<file path="src/rtl/exec_seq_pkg.sv">
// Shared types and constants for the instruction sequencer.
// EXEC_SEQUENCER_SINGLE_STEP_EN adds the PAUSE state used for single stepping.
package exec_seq_pkg;

  typedef enum logic [2:0] {
    S_IDLE,
    S_FETCH,
    S_DECODE,
    S_EXEC,
    S_WB,
`ifdef EXEC_SEQUENCER_SINGLE_STEP_EN
    S_HALT,
    S_PAUSE
`else
    S_HALT
`endif
  } state_t;

  localparam logic [3:0] OP_NOP  = 4'h8;
  localparam logic [3:0] OP_HALT = 4'hF;
  localparam logic [3:0] OP_SUB  = 4'h1;

  // Instruction word layout: opcode | rd | ra | rb, four bits each.
  localparam int FIELD_W = 4;
  localparam int OPC_LSB = 12;
  localparam int RD_LSB  = 8;
  localparam int RA_LSB  = 4;
  localparam int RB_LSB  = 0;

endpackage

</file>
<file path="src/rtl/exec_seq_decode.sv">
// Combinational opcode classification for the sequencer.
module exec_seq_decode
  import exec_seq_pkg::*;
(
  input  logic [FIELD_W-1:0] opcode,
  output logic [2:0]         op_select,
  output logic               sub,
  output logic               is_alu,
  output logic               is_halt,
  output logic               is_illegal
);

  always_comb begin
    is_alu     = ~opcode[3];
    is_halt    = (opcode == OP_HALT);
    // Upper half minus NOP and HALT is unassigned.
    is_illegal = opcode[3] && (opcode != OP_NOP) && (opcode != OP_HALT);
    op_select  = is_alu ? opcode[2:0] : 3'd0;
    sub        = (opcode == OP_SUB);
  end

endmodule

</file>
<file path="src/rtl/exec_sequencer.sv">
// Fetch/decode/execute/writeback sequencer driving an external ALU and register file.
// Define EXEC_SEQUENCER_SINGLE_STEP_EN to add the step input and PAUSE state.
//
//   state  | meaning
//   IDLE   | waiting for run
//   FETCH  | if_req high until if_ack, IR captured on ack
//   DECODE | classify IR; NOP/illegal retire here
//   EXEC   | ALU evaluates, flags captured at end of cycle
//   WB     | one-cycle wb_en, PC advances
//   HALT   | terminal until reset
//   PAUSE  | (single step only) wait for step after each retire
module exec_sequencer
  import exec_seq_pkg::*;
#(
  parameter int PC_W   = 4,
  parameter int DATA_W = 16
) (
  input  logic              clk,
  input  logic              reset,
  input  logic              run,
`ifdef EXEC_SEQUENCER_SINGLE_STEP_EN
  input  logic              step,
`endif
  output logic              if_req,
  output logic [PC_W-1:0]   if_addr,
  input  logic              if_ack,
  input  logic [DATA_W-1:0] if_data,
  output logic [3:0]        address_a,
  output logic [3:0]        address_b,
  output logic [2:0]        op_select,
  output logic              sub,
  input  logic [3:0]        alu_flags,
  output logic              wb_en,
  output logic [3:0]        wb_addr,
  output logic [3:0]        flags,
  output logic              halted,
  output logic              illegal
);

  state_t              state, state_next;
  logic [PC_W-1:0]     pc;
  logic [DATA_W-1:0]   ir;
  logic                is_alu, is_halt, is_illegal;
  logic                retire_nop;

  exec_seq_decode u_decode (
    .opcode     (ir[OPC_LSB +: FIELD_W]),
    .op_select  (op_select),
    .sub        (sub),
    .is_alu     (is_alu),
    .is_halt    (is_halt),
    .is_illegal (is_illegal)
  );

  assign address_a  = ir[RA_LSB +: FIELD_W];
  assign address_b  = ir[RB_LSB +: FIELD_W];
  assign wb_addr    = ir[RD_LSB +: FIELD_W];
  assign if_addr    = pc;
  assign retire_nop = (state == S_DECODE) && !is_alu && !is_halt;

  always_ff @(posedge clk or posedge reset) begin
    if (reset) begin
      state <= S_IDLE;
    end else begin
      state <= state_next;
    end
  end

  always_comb begin
    state_next = state;
    if_req     = 1'b0;
    wb_en      = 1'b0;
    halted     = 1'b0;
    case (state)
      S_IDLE: begin
        if (run) state_next = S_FETCH;
      end
      S_FETCH: begin
        if_req = 1'b1;
        if (if_ack) state_next = S_DECODE;
      end
      S_DECODE: begin
        if (is_alu) begin
          state_next = S_EXEC;
        end else if (is_halt) begin
          state_next = S_HALT;
        end else begin
`ifdef EXEC_SEQUENCER_SINGLE_STEP_EN
          state_next = S_PAUSE;
`else
          state_next = run ? S_FETCH : S_IDLE;
`endif
        end
      end
      S_EXEC: begin
        state_next = S_WB;
      end
      S_WB: begin
        wb_en = 1'b1;
`ifdef EXEC_SEQUENCER_SINGLE_STEP_EN
        state_next = S_PAUSE;
`else
        state_next = run ? S_FETCH : S_IDLE;
`endif
      end
      S_HALT: begin
        halted = 1'b1;
      end
`ifdef EXEC_SEQUENCER_SINGLE_STEP_EN
      S_PAUSE: begin
        if (!run) begin
          state_next = S_IDLE;
        end else if (step) begin
          state_next = S_FETCH;
        end
      end
`endif
      default: state_next = S_IDLE;
    endcase
  end

  always_ff @(posedge clk or posedge reset) begin
    if (reset) begin
      pc      <= '0;
      ir      <= '0;
      flags   <= '0;
      illegal <= 1'b0;
    end else begin
      if (state == S_FETCH && if_ack) ir <= if_data;
      if (state == S_EXEC) flags <= alu_flags;
      // PC wraps naturally at 2^PC_W.
      if (retire_nop || state == S_WB) pc <= pc + PC_W'(1);
      if (state == S_DECODE && is_illegal) illegal <= 1'b1;
    end
  end

endmodule

</file>
<file path="config.mk">
export PLATFORM = ihp-sg13g2
export DESIGN_NAME = exec_sequencer
export DESIGN_NICKNAME = d
export VERILOG_FILES = /design/src/rtl/exec_seq_pkg.sv /design/src/rtl/exec_seq_decode.sv /design/src/rtl/exec_sequencer.sv
export SDC_FILE = /design/constraint.sdc
export NUM_CORES = 1
export LEC_CHECK = 0
export ABC_AREA = 1
export BUFFER_PORTS_ARGS = -buffer_cell sg13g2_buf_4
export CAP_MARGIN = 20
export CELL_PAD_IN_SITES_DETAIL_PLACEMENT = 1
export CELL_PAD_IN_SITES_GLOBAL_PLACEMENT = 2
export CORE_MARGIN = 20
export CORE_UTILIZATION = 32
export CTS_CLUSTER_DIAMETER = 40
export CTS_CLUSTER_SIZE = 6
export DETAILED_ROUTE_END_ITERATION = 16
export GPL_TIMING_DRIVEN = 0
export PLACE_DENSITY = 0.93
export RECOVER_POWER = 50
export SETUP_SLACK_MARGIN = 0.02
export SLEW_MARGIN = 30
export SYNTH_ARGS = -nofsm -noshare
export SYNTH_HDL_FRONTEND = slang
export SYNTH_SLANG_ARGS = --single-unit
</file>
<file path="constraint.sdc">
create_clock -name clk -period 0.9 [get_ports clk]
set_input_delay 0.045 -clock clk [delete_from_list [all_inputs] [get_ports clk]]
set_output_delay 0.045 -clock clk [all_outputs]
set_load 0.02 [all_outputs]
</file>
**Yosys cells after proc, flatten, opt, wreduce, memory -nomap -nowiden**

Index checks and enable logic that the tools add are counted.

- $add $sub $neg: 1
- Equality and inequality tests: 11
- Mux-type cells: 10
- Bitwise gates (word level): 1
- Reductions and logical operators: 10

Operators with widths:

| operator | number |
|---|---|
| $pmux W3 S6 | 1 |
| $mux W3 | 5 |
| $ne A4 B4 Y1 const B | 2 |
| $eq A3 B2 Y1 const B | 2 |
| $eq A3 B3 Y1 const B | 2 |
| $logic_and A1 B1 Y1 | 6 |
| $add A4 B1 Y4 const B | 1 |
| $eq A4 B1 Y1 const B | 1 |
| $eq A4 B4 Y1 const B | 1 |
| $mux W1 | 4 |
| $ne A2 B2 Y1 const B | 2 |
| $eq A3 B1 Y1 const B | 1 |
| $logic_not A3 Y1 | 1 |
| $reduce_and A3 Y1 | 1 |
| $logic_not A1 Y1 | 1 |
| $logic_or A1 B1 Y1 | 1 |
| $not A1 Y1 | 1 |

- Register bits: 28
- Input port bits: 24
- Output and inout bits: 28
- Word-level logic and storage cells: 38

**Longest topological paths before layout**

Gate-level depths: netlist of the first run.

- Word-level depth: 4
- Mapped depth: 7
- Depth with buffers taken out: 7

**Cells and area by module**

From an unflattened synthesis of the first run, not the netlist that was laid out.

- Cell total of the unflattened synthesis: 158
- Area total of the unflattened synthesis: 2454.9 µm²

Modules (own cells, without submodules):

| module | instances | cells an instance | area each (µm²) |
|---|---|---|---|
| exec_sequencer | 1 | 145 | 2338.8 |
| exec_seq_decode | 1 | 13 | 116.1 |

**Worst setup path before layout of the first run**

No wires, ideal clock.

- Kind: reg2reg
- From: register state[0]
- To: register ir[0]
- Setup time: 0.118 ns
- Arrival time: 0.761 ns
- Data required time: 0.782 ns
- Path slack: 0.021 ns
- Stages on the path, launching flop included: 6
- Buffers on the path: 1
- Path through: dfrbpq_1 > inv_2 > nor3_2 > nand2_2 > buf_4 > mux2_1

- Cells in the longest elaborated chain, start to end: 2

RTL lines:

| what | RTL line | text |
|---|---|---|
| start: declaration | exec_sequencer.sv:40 | `state_t state, state_next;` |
| start signal: assignment | exec_sequencer.sv:65 | `state <= state_next;` |
| $eq A3 B1 Y1 | exec_sequencer.sv:129 | `if (state == S_FETCH && if_ack) ir <= if_data;` |
| $logic_and A1 B1 Y1 | exec_sequencer.sv:129 |  |
| end signal: assignment | exec_sequencer.sv:129 |  |
| end: declaration | exec_sequencer.sv:42 | `logic [DATA_W-1:0] ir;` |

Every way passes these cells.
A chain may end at the register's enable or synchronous reset.

**Final worst setup path of the first run**

- From: register state[0]
- To: register ir[10]

The elaborated chain is that of the path after synthesis.

==> run_results.csv, run 1 <==
group,metric,value,unit
clock_network,htreeDepth,2,
floorplanning,design.core.area,6740,sq um
power,p_leak,222,nW
route,routed-wl-metal3,2650,um
layout,n_antenna_cell,0,
worst_setup_path,start_kind,"register",
floorplanning,nWellTaps,0,
placed_design,pre_cts_ws,-197,ps
timing,fin_skew,6.22,ps
worst_setup_path,required,970,ps
synth,ys_seq_elements,28,
route,wl_per_cell,26.4,um
worst_setup_path,arrival,980,ps
timing,finalWorstSetupSlack,-8.90,ps
clock_network,clk_latency,200,ps
floorplanning,fp.dieArea,15800,sq um
placed_design,dpl.hpwl,4370,um
hold_path,hp-class,"input port to register",
power,power.density,1580,nW/um^2
timing,slew_viol_final,0,
route,first_pass_iters,4,
timing,slew-limit-headroom,90.8,%
clock_network,path_clk_slew,50,ps
synth,avgSynthCellArea,18.6,sq um
route,dr_total_vias,1036,
clock_network,root_buffer,"buf_4",
clock_network,cts.path.max_buffers,2,
clock_network,cts_tree,"built",
placed_design,io_buffers,51,
floorplanning,io_pins,52,
route,metal2Wirelength,2590,um
layout,area_delta_synth_final,40.0,%
timing,tightest_slew,230,ps
layout,multi_input_area,798,sq um
global_routing,antenna_found_initial,0,
route,drtIter0Drc,42,
timing,setup_viol,7,
timing,rsz0062_at_grt,"true",
synth,synthesis.area,2340,sq um
layout,fin_area,3280,sq um
status,violations,"negative setup slack",
layout,num-fill-cells,456,
global_routing,grt_pass1_wl,7960,um
global_routing,grt_max_degree,9,
timing,post-route-min-period,909,ps
placed_design,place_area,3130,sq um
floorplanning,rows,21,
clock_network,clock_sinks,28,
route,drtAntennaViolNets,0,
worst_setup_path,end_kind,"register",
route,wirelength,5250,um
synth,synth-seq-area-share,58.6,%
timing,hold_viol_final,0,
global_routing,grt-ovfl-total,0,
timing,period_share,101,%
clock_network,cts_buffers,5,
placed_design,routabilityCongestion,0.547,
route,wl_metal4,7,um
timing,drv_fanout,0,
layout,nNetsFinal,225,
worst_setup_path,critical_path_class,"register to register",
clock_network,cts_hold_buf,0,
layout,regArea,1380,sq um
synth,synth_nets,150,
global_routing,grt_usage,4.62,%
route,drc,0,
timing,max_freq,1100,MHz
floorplanning,die_y,126,um
synth,synth_warnings,1,
layout,final_cells,199,
job,cap_violations,0,
route,vias_per_cell,5.21,
placed_design,numPlacedInstances,184,
timing,fin_tns_setup,-31.5,ps
synth,synth_cell_type_count,19,
layout,drive_gt1_share,30.7,%
floorplanning,start_util,34.7,%
power,ir_drop,0.0203,V
worst_setup_path,path_max_fanout,8,
status,status,"finished with violations",
global_routing,grt_pass1_vias,1178,
floorplanning,chipWidth,126,um
synth,netlist_instances,126,
-- cells by family after synthesis --
logic type | after synthesis | synth area share, %
xor gates and xnor gates | 2 | 1.24
and+or+nand+nor | 43 | 15.7
AOI/OAI and AO/OA | 11 | 4.26
muxes | 16 | 12.4
buffers and inverters | 26 | 7.82
DFF | 28 | 58.6
-- cell type report --
cell class / count / area share, %
repair buffers: 68 / 25.5
plain buffers: 14 / 3.82
multi-input cells: 72 / 24.3
inverters: 12 / 2.05
flip-flops and latches: 28 / 42.1
clock buffers: 5 / 2.21
-- layer usage --
layer | vias up | share of wire [%] | GRT usage [%]
Metal3 | 2 | 51 | 8.20
Metal4 | 0 | 0.13 | 0
Metal2 | 464 | 49 | 10.5
Metal5 | - | 0 | 0
Metal1 | 570 | - | -
-- worst paths after layout --
kind                       slack, ps             endpoint  depth (start not counted)                  from
setup / recovery                  -9   ir[10]$_DFFE_PP0P_                          6  state[0]$_DFFE_PP0P_
hold / removal                    20   ir[15]$_DFFE_PP0P_                          3           if_data[15]
setup reg to reg                  -9   ir[10]$_DFFE_PP0P_                          6  state[0]$_DFFE_PP0P_
hold reg to reg                  290  illegal$_DFFE_PP0P_                          2   illegal$_DFFE_PP0P_
max in group asynchronous        160    ir[6]$_DFFE_PP0P_                          5                 reset
min in group asynchronous        310   ir[13]$_DFFE_PP0P_                          3                 reset
-- power breakdown --
group / total, mW / switching, mW / internal (mW)
clock network: 0.453 / 0.247 / 0.206
registers: 2.72 / 0.250 / 2.47
logic: 2.01 / 0.980 / 1.03
-- critical path: stages, from the launching register on --
cell,delay [ps]
dfrbpq_2,210
inv_2,40
nor3_2,120
nand2_2,100
buf_8,100
buf_16,80
mux2_1,130
-- stage by stage --
stage / power [mW] / util (%) / hold WS (ps)
floorplan: 3.78 / - / 159
global placement: 4.65 / 45.7 / 231
detailed placement: 4.75 / 46.5 / 229
CTS: 5.34 / 48.7 / 17.3
global route: 5.48 / 48.6 / 19.3
finish: 5.18 / 48.6 / 21.8
-- placed cells by master (no fill, tap or decap), types with 5 or more instances in the layout --
cell,count
mux2_1,16
dfrbpq_1,23
dfrbpq_2,5
nor2_1,10
nand3_1,6
a21oi_1,7
buf_4,40
nand2_1,12
inv_1,11
nand2_2,5
buf_1,40
-- registers in the layout (all words and copies together) (netlist names) --
signal	flops
flags	4
if_addr	4
illegal	1
ir	16
state	3
-- synth_stat cells, drive strengths merged --
library cell  number  area (sq um)
a21oi              7          63.5
buf               14           116
dfrbpq            28          1370
inv               12          67.1
mux2              16           290
nand2             17           138
nand2b             1          9.07
nand3              6          54.4
nor2              12          87.1
nor2b              2          18.1
nor3               4          50.8
nor4               1          10.9
o21ai              4          36.3
xnor2              1          14.5
xor2               1          14.5
-- repair_timing --
action	4_1_cts	5_1_grt
hold endpoints to repair	0	0
endpoints found under the setup margin	18	24
setup buffers	3	8
pin swaps	2	4
cloned	0	0
gates resized for setup	13	6
(Power assumes the default switching activity.)
==> run 2: changes to the inputs <==
Clock period 0.9 ns to 0.84 ns, I/O delays scaled along.
==> run_results.csv, run 2 (same netlist as run 1, synthesis figures left out) <==
group,metric,value,unit
clock_network,cts_buffers,5,
global_routing,grt_max_degree,9,
placed_design,io_buffers,51,
global_routing,antenna_found_initial,0,
timing,fin_skew,2.47,ps
layout,drive_gt1_share,41.0,%
hold_path,worstHoldStart,"if_data[14]",
floorplanning,fp.dieArea,15800,sq um
layout,area_delta_synth_final,50.5,%
worst_setup_path,r2r_end,"ir[8]$_DFFE_PP0P_",
job,cap_violations,0,
floorplanning,start_util,34.7,%
power,p_leak,211,nW
hold_path,hp-class,"input port to register",
layout,finish.utilization,52.3,%
layout,final_cell_mix,"buf_4 (56), buf_1 (29), dfrbpq_1 (24)",
layout,fin_area,3530,sq um
worst_setup_path,cp-startpoint,"state[0]$_DFFE_PP0P_",
layout,largest_reg_flops,16,
timing,whs,15.3,ps
clock_network,clock_sinks,28,
floorplanning,chipWidth,126,um
route,wirelength,5670,um
placed_design,numPlacedInstances,184,
timing,hold_viol_final,0,
floorplanning,rows,21,
power,total_power,5.97,mW
status,status,"finished with violations",
clock_network,cts.path.max_buffers,2,
global_routing,grt_pass1_vias,1194,
placed_design,routabilityCongestion,0.543,
route,drc,0,
clock_network,clk_latency,200,ps
clock_network,root_buffer,"buf_4",
worst_setup_path,critical_path_class,"register to register",
layout,final_cells,210,
route,drtAntennaViolNets,0,
worst_setup_path,arrival,980,ps
global_routing,grt-ovfl-total,0,
timing,post-route-min-period,902,ps
power,ir_drop,0.0152,V
floorplanning,nWellTaps,0,
worst_setup_path,required,920,ps
route,drtIter0Drc,50,
layout,n_antenna_cell,0,
layout,final_common_cell,"buf_4",
clock_network,path_clk_slew,50,ps
timing,slew_viol_final,0,
worst_setup_path,start_kind,"register",
timing,tightest_slew,255,ps
timing,finalWorstSetupSlack,-62.0,ps
route,vias_per_cell,5.32,
timing,period_share,107,%
route,dr_total_vias,1117,
layout,largest-register,"ir",
timing,fin_tns_setup,-679,ps
worst_setup_path,r2r_start,"state[0]$_DFFE_PP0P_",
worst_setup_path,reg2reg_depth,6,
global_routing,grt_usage,5.07,%
timing,slew-limit-headroom,89.8,%
worst_setup_path,cp-endpoint,"ir[8]$_DFFE_PP0P_",
route,wl_per_cell,27.0,um
global_routing,grt_pass1_wl,8660,um
worst_setup_path,rrSetupSlack,-60,ps
placed_design,pre_cts_ws,-221,ps
timing,max_freq,1110,MHz
status,violations,"negative setup slack",
route,first_pass_iters,4,
clock_network,htreeDepth,2,
timing,drv_fanout,0,
clock_network,cts_tree,"built",
layout,nNetsFinal,234,
floorplanning,design.core.area,6740,sq um
floorplanning,io_pins,52,
placed_design,place_area,3150,sq um
worst_setup_path,path_max_fanout,8,
worst_setup_path,end_kind,"register",
timing,rsz0062_at_grt,"true",
timing,setup_viol,21,
floorplanning,die_y,126,um
placed_design,dpl.hpwl,4290,um
power,power.density,1690,nW/um^2
==> run 2: cell count changes in the layout (fill, tap and decap cells not counted), sizes merged <==
cell	change
buf	+9
dlygate4sd3	+2
==> run 2: what timing repair did <==
item / CTS / global route
setup endpoints to repair: 23 / 30
setup buffers: 14 / 4
endpoints found under the hold margin: 0 / 2
gates cloned: 0 / 0
hold buffers: 0 / 2
gates resized for setup: 18 / 7
pin swaps: 8 / 2
==> run 2: critical path, cell delays in order (launching register included) <==
cell,delay (ps)
dfrbpq_2,200
inv_2,40
nor3_2,120
nand2_2,100
buf_8,100
buf_16,80
mux2_1,150
==> run 2: area by class of cell <==
class	instances	area, sq um
timing repair buffer	77	1040
clock buffer	7	87.1
sequential	28	1380
inverter	12	70.8
buffer	14	125
multi-input combinational	72	820
fill	446	3220
==> run 2: power breakdown <==
part	internal (mW)	switching, mW
sequential	2.64	0.292
combinational	1.38	1.13
clock	0.247	0.286
==> run 2: worst min-delay path by stage <==
stage	to	slack [ps]	cells after the start
after floorplan	ir[12]$_DFFE_PP0P_	160	2
after global placement	ir[15]$_DFFE_PP0P_	230	3
after detailed placement	ir[13]$_DFFE_PP0P_	230	3
after CTS	ir[13]$_DFFE_PP0P_	8	3
after global routing	ir[14]$_DFFE_PP0P_	4	3
final	ir[14]$_DFFE_PP0P_	20	3
==> run 2: metal layers <==
layer | global-route usage, % | share of wire, % | wire, um
Metal3 | 7.80 | 44 | 2510
Metal4 | 0 | 0.64 | 36
Metal5 | 0 | 0 | 0
Metal2 | 13.2 | 55 | 3120
==> run 3: changes to the inputs <==
--- a/config.mk
+++ b/config.mk
@@ -6,5 +6,4 @@
 export NUM_CORES = 1
 export LEC_CHECK = 0
-export ABC_AREA = 1
 export BUFFER_PORTS_ARGS = -buffer_cell sg13g2_buf_4
 export CAP_MARGIN = 20
@@ -12,10 +11,9 @@
 export CELL_PAD_IN_SITES_GLOBAL_PLACEMENT = 2
 export CORE_MARGIN = 20
-export CORE_UTILIZATION = 32
-export CTS_CLUSTER_DIAMETER = 40
+export CORE_UTILIZATION = 33
 export CTS_CLUSTER_SIZE = 6
 export DETAILED_ROUTE_END_ITERATION = 16
 export GPL_TIMING_DRIVEN = 0
-export PLACE_DENSITY = 0.93
+export PLACE_DENSITY = 0.92
 export RECOVER_POWER = 50
 export SETUP_SLACK_MARGIN = 0.02
==> constraint.sdc (replaced) <==
create_clock -name clk -period 0.84 [get_ports clk]
set_input_delay 0.084 -clock clk [delete_from_list [all_inputs] [get_ports clk]]
set_output_delay 0.084 -clock clk [all_outputs]
set_load 0.02 [all_outputs]
==> run_results.csv, run 3 <==
group,metric,value,unit
global_routing,antenna_found_initial,0,
synth,synth_area_leader_cell,"dfrbpq_1",
floorplanning,start_util,35.0,%
layout,n_antenna_cell,0,
layout,drive_gt1_share,49.2,%
synth,synth_most_common_cell,"dfrbpq_1",
hold_path,worstHoldStart,"if_data[6]",
power,ir_drop,0.0164,V
synth,synth_nets,126,
power,pwr-share-comb,47.3,%
job,cap_violations,0,
synth,netlist_instances,102,
worst_setup_path,start_kind,"register",
route,drtIter0Drc,18,
route,dr_total_vias,1021,
clock_network,cts_buffers,5,
floorplanning,die_y,124,um
timing,setup_viol,25,
route,drc,0,
floorplanning,fp.dieArea,15300,sq um
floorplanning,chipWidth,124,um
power,p_leak,206,nW
layout,final_cell_mix,"buf_4 (55), buf_1 (34), dfrbpq_1 (22)",
timing,fin_tns_setup,-2950,ps
worst_setup_path,cp-startpoint,"state[1]$_DFFE_PP0P_",
clock_network,cts.path.max_buffers,2,
power,power.density,1890,nW/um^2
power,p_switching,1.81,mW
worst_setup_path,path_max_fanout,8,
worst_setup_path,required,930,ps
worst_setup_path,critical_path_class,"register to register",
timing,rsz0062_at_grt,"true",
worst_setup_path,crit_family,"simple AND/OR/NAND/NOR gates",
placed_design,dpl.hpwl,3910,um
synth,avgSynthCellArea,22.6,sq um
synth,synth_cell_type_count,26,
placed_design,routabilityCongestion,0.577,
clock_network,cts_tree,"built",
power,switching_share,26.9,%
global_routing,grt_pass1_wl,8210,um
synth,synthTopCellsByCount,"dfrbpq_1 (28), mux2_1 (14), buf_1 (12), mux2_2 (6), o21ai_1 (5)",
worst_setup_path,max_stage_delay,190,ps
floorplanning,nWellTaps,0,
synth,synth-seq-area-share,59.4,%
timing,drv_fanout,0,
timing,fin_skew,1.61,ps
global_routing,grt_usage,5.02,%
synth,synth_top_area_share,59.4,%
route,wl_per_cell,28.9,um
power,internal-power,4.93,mW
timing,slew_viol_final,0,
placed_design,place_area,3090,sq um
timing,finalWorstSetupSlack,-170,ps
synth,synth_warnings,1,
floorplanning,rows,21,
route,first_pass_iters,4,
worst_setup_path,arrival,1100,ps
global_routing,grt_pass1_vias,1129,
clock_network,htreeDepth,2,
worst_setup_path,crit_buf_inv,3,
clock_network,path_clk_slew,50,ps
route,wirelength,5580,um
layout,area_delta_synth_final,54.3,%
timing,max_freq,990,MHz
layout,fin_area,3560,sq um
worst_setup_path,cp_cell_sequence,"buf_4, nor2b_2, and2_2, and2_2, buf_16, buf_16, mux2_1",
worst_setup_path,crit_path_top_delay_cell,"dfrbpq_2",
timing,period_share,120,%
layout,largest-register,"ir",
layout,nNetsFinal,216,
floorplanning,design.core.area,6590,sq um
timing,hold_viol_final,0,
clock_network,cts_hold_buf,0,
synth,synth-main-ff-cell,"dfrbpq_1",
synth,synthesis.area,2310,sq um
layout,final_common_cell,"buf_4",
power,pwr-share-seq,44.6,%
clock_network,root_buffer,"buf_4",
status,violations,"negative setup slack",
worst_setup_path,r2r_start,"state[1]$_DFFE_PP0P_",
timing,slew-limit-headroom,91.0,%
power,p_clk_share,8.2,%
hold_path,hp-class,"input port to register",
timing,tightest_slew,226,ps
placed_design,numPlacedInstances,159,
route,drtAntennaViolNets,0,
clock_network,clock_sinks,28,
global_routing,grt-ovfl-total,0,
layout,final_cells,193,
route,vias_per_cell,5.29,
layout,largest_reg_flops,16,
clock_network,clk_latency,200,ps
synth,synth.area.top_cells,"dfrbpq_1 (59%), mux2_1 (11%), mux2_2 (5.2%), buf_1 (3.8%), buf_16 (2.0%)",
placed_design,io_buffers,51,
worst_setup_path,end_kind,"register",
global_routing,grt_max_degree,9,
status,status,"finished with violations",
power,total_power,6.74,mW
timing,post-route-min-period,1010,ps
timing,whs,69.0,ps
synth,ys_seq_elements,28,
floorplanning,io_pins,52,
[run 3: changes by cell type after synthesis, moves of 3 or more]
| cell | delta |
|---|---|
| nand2_1 | -12 |
| and2_1 | +3 |
| inv_1 | -8 |
| nand2_2 | -4 |
| a21oi_1 | -6 |
| nor2_1 | -10 |
| mux2_2 | +6 |
| nand3_1 | -5 |
[run 3: worst paths after layout]
path	to	slack [ps]	cells after the start
setup reg to reg	ir[8]$_DFFE_PP0P_	-170	7
hold reg to reg	if_addr[3]$_DFFE_PP0P_	290	1
min in group asynchronous	state[1]$_DFFE_PP0P_	540	4
max in group asynchronous	ir[4]$_DFFE_PP0P_	220	4
setup / recovery	ir[8]$_DFFE_PP0P_	-170	7
hold / removal	ir[6]$_DFFE_PP0P_	70	2
[run 3: logic make-up (layout without fill, tap and decap cells)]
group | after synthesis | after routing | share of synthesized area, %
flip-flops | 28 | 28 | 59.4
AND/OR/NAND/NOR | 23 | 23 | 10.1
multiplexers | 20 | 20 | 16.2
buffers and inverters | 18 | 109 | 7.78
AO/OA/AOI/OAI | 10 | 10 | 4.56
XOR/XNOR | 3 | 3 | 1.89
[run 3: repair_timing]
item	in CTS	in global routing
pin swaps	8	7
setup buffers	19	13
resized for setup	14	22
setup endpoints to repair	29	32
[run 3: cell type report]
cell class              count  area, sq um
plain buffers              13          132
clock buffers               8         94.3
fillers                   412         3030
inverters                   4         25.4
multi-input cells          56          784
flip-flops and latches     28         1380
repair buffers             84         1140
[run 3: power by group through the flow]
stage	registers [mW]	clock network [mW]	logic (mW)
global placement	3.04	0	2.41
floorplan	3.08	0	1.37
finish	3.00	0.551	3.19
CTS	3.01	0.566	2.86
global route	3.06	0.615	3.41
detailed placement	3.06	0	2.48
[run 3: worst register-to-register path, stage delays in order (launching register included)]
cell and delay (ps):
dfrbpq_2 190, buf_4 80, nor2b_2 70, and2_2 120, and2_2 130, buf_16 90
buf_16 70, mux2_1 150
[run 3: layer usage]
metal / part of all wire, % / track usage, % / routed length (um)
Metal2: 56 / 13.0 / 3150
Metal3: 43 / 7.72 / 2400
Metal4: 0.45 / 0 / 25
Metal5: 0 / 0 / 0
[run 3: per-stage QoR]
| step | worst slack, ps | util [%] |
|---|---|---|
| floorplan | -164 | - |
| global placement | -184 | 46.3 |
| detailed placement | -477 | 46.9 |
| CTS | -145 | 51.8 |
| global route | -225 | 54.0 |
| finish | -170 | 54.0 |
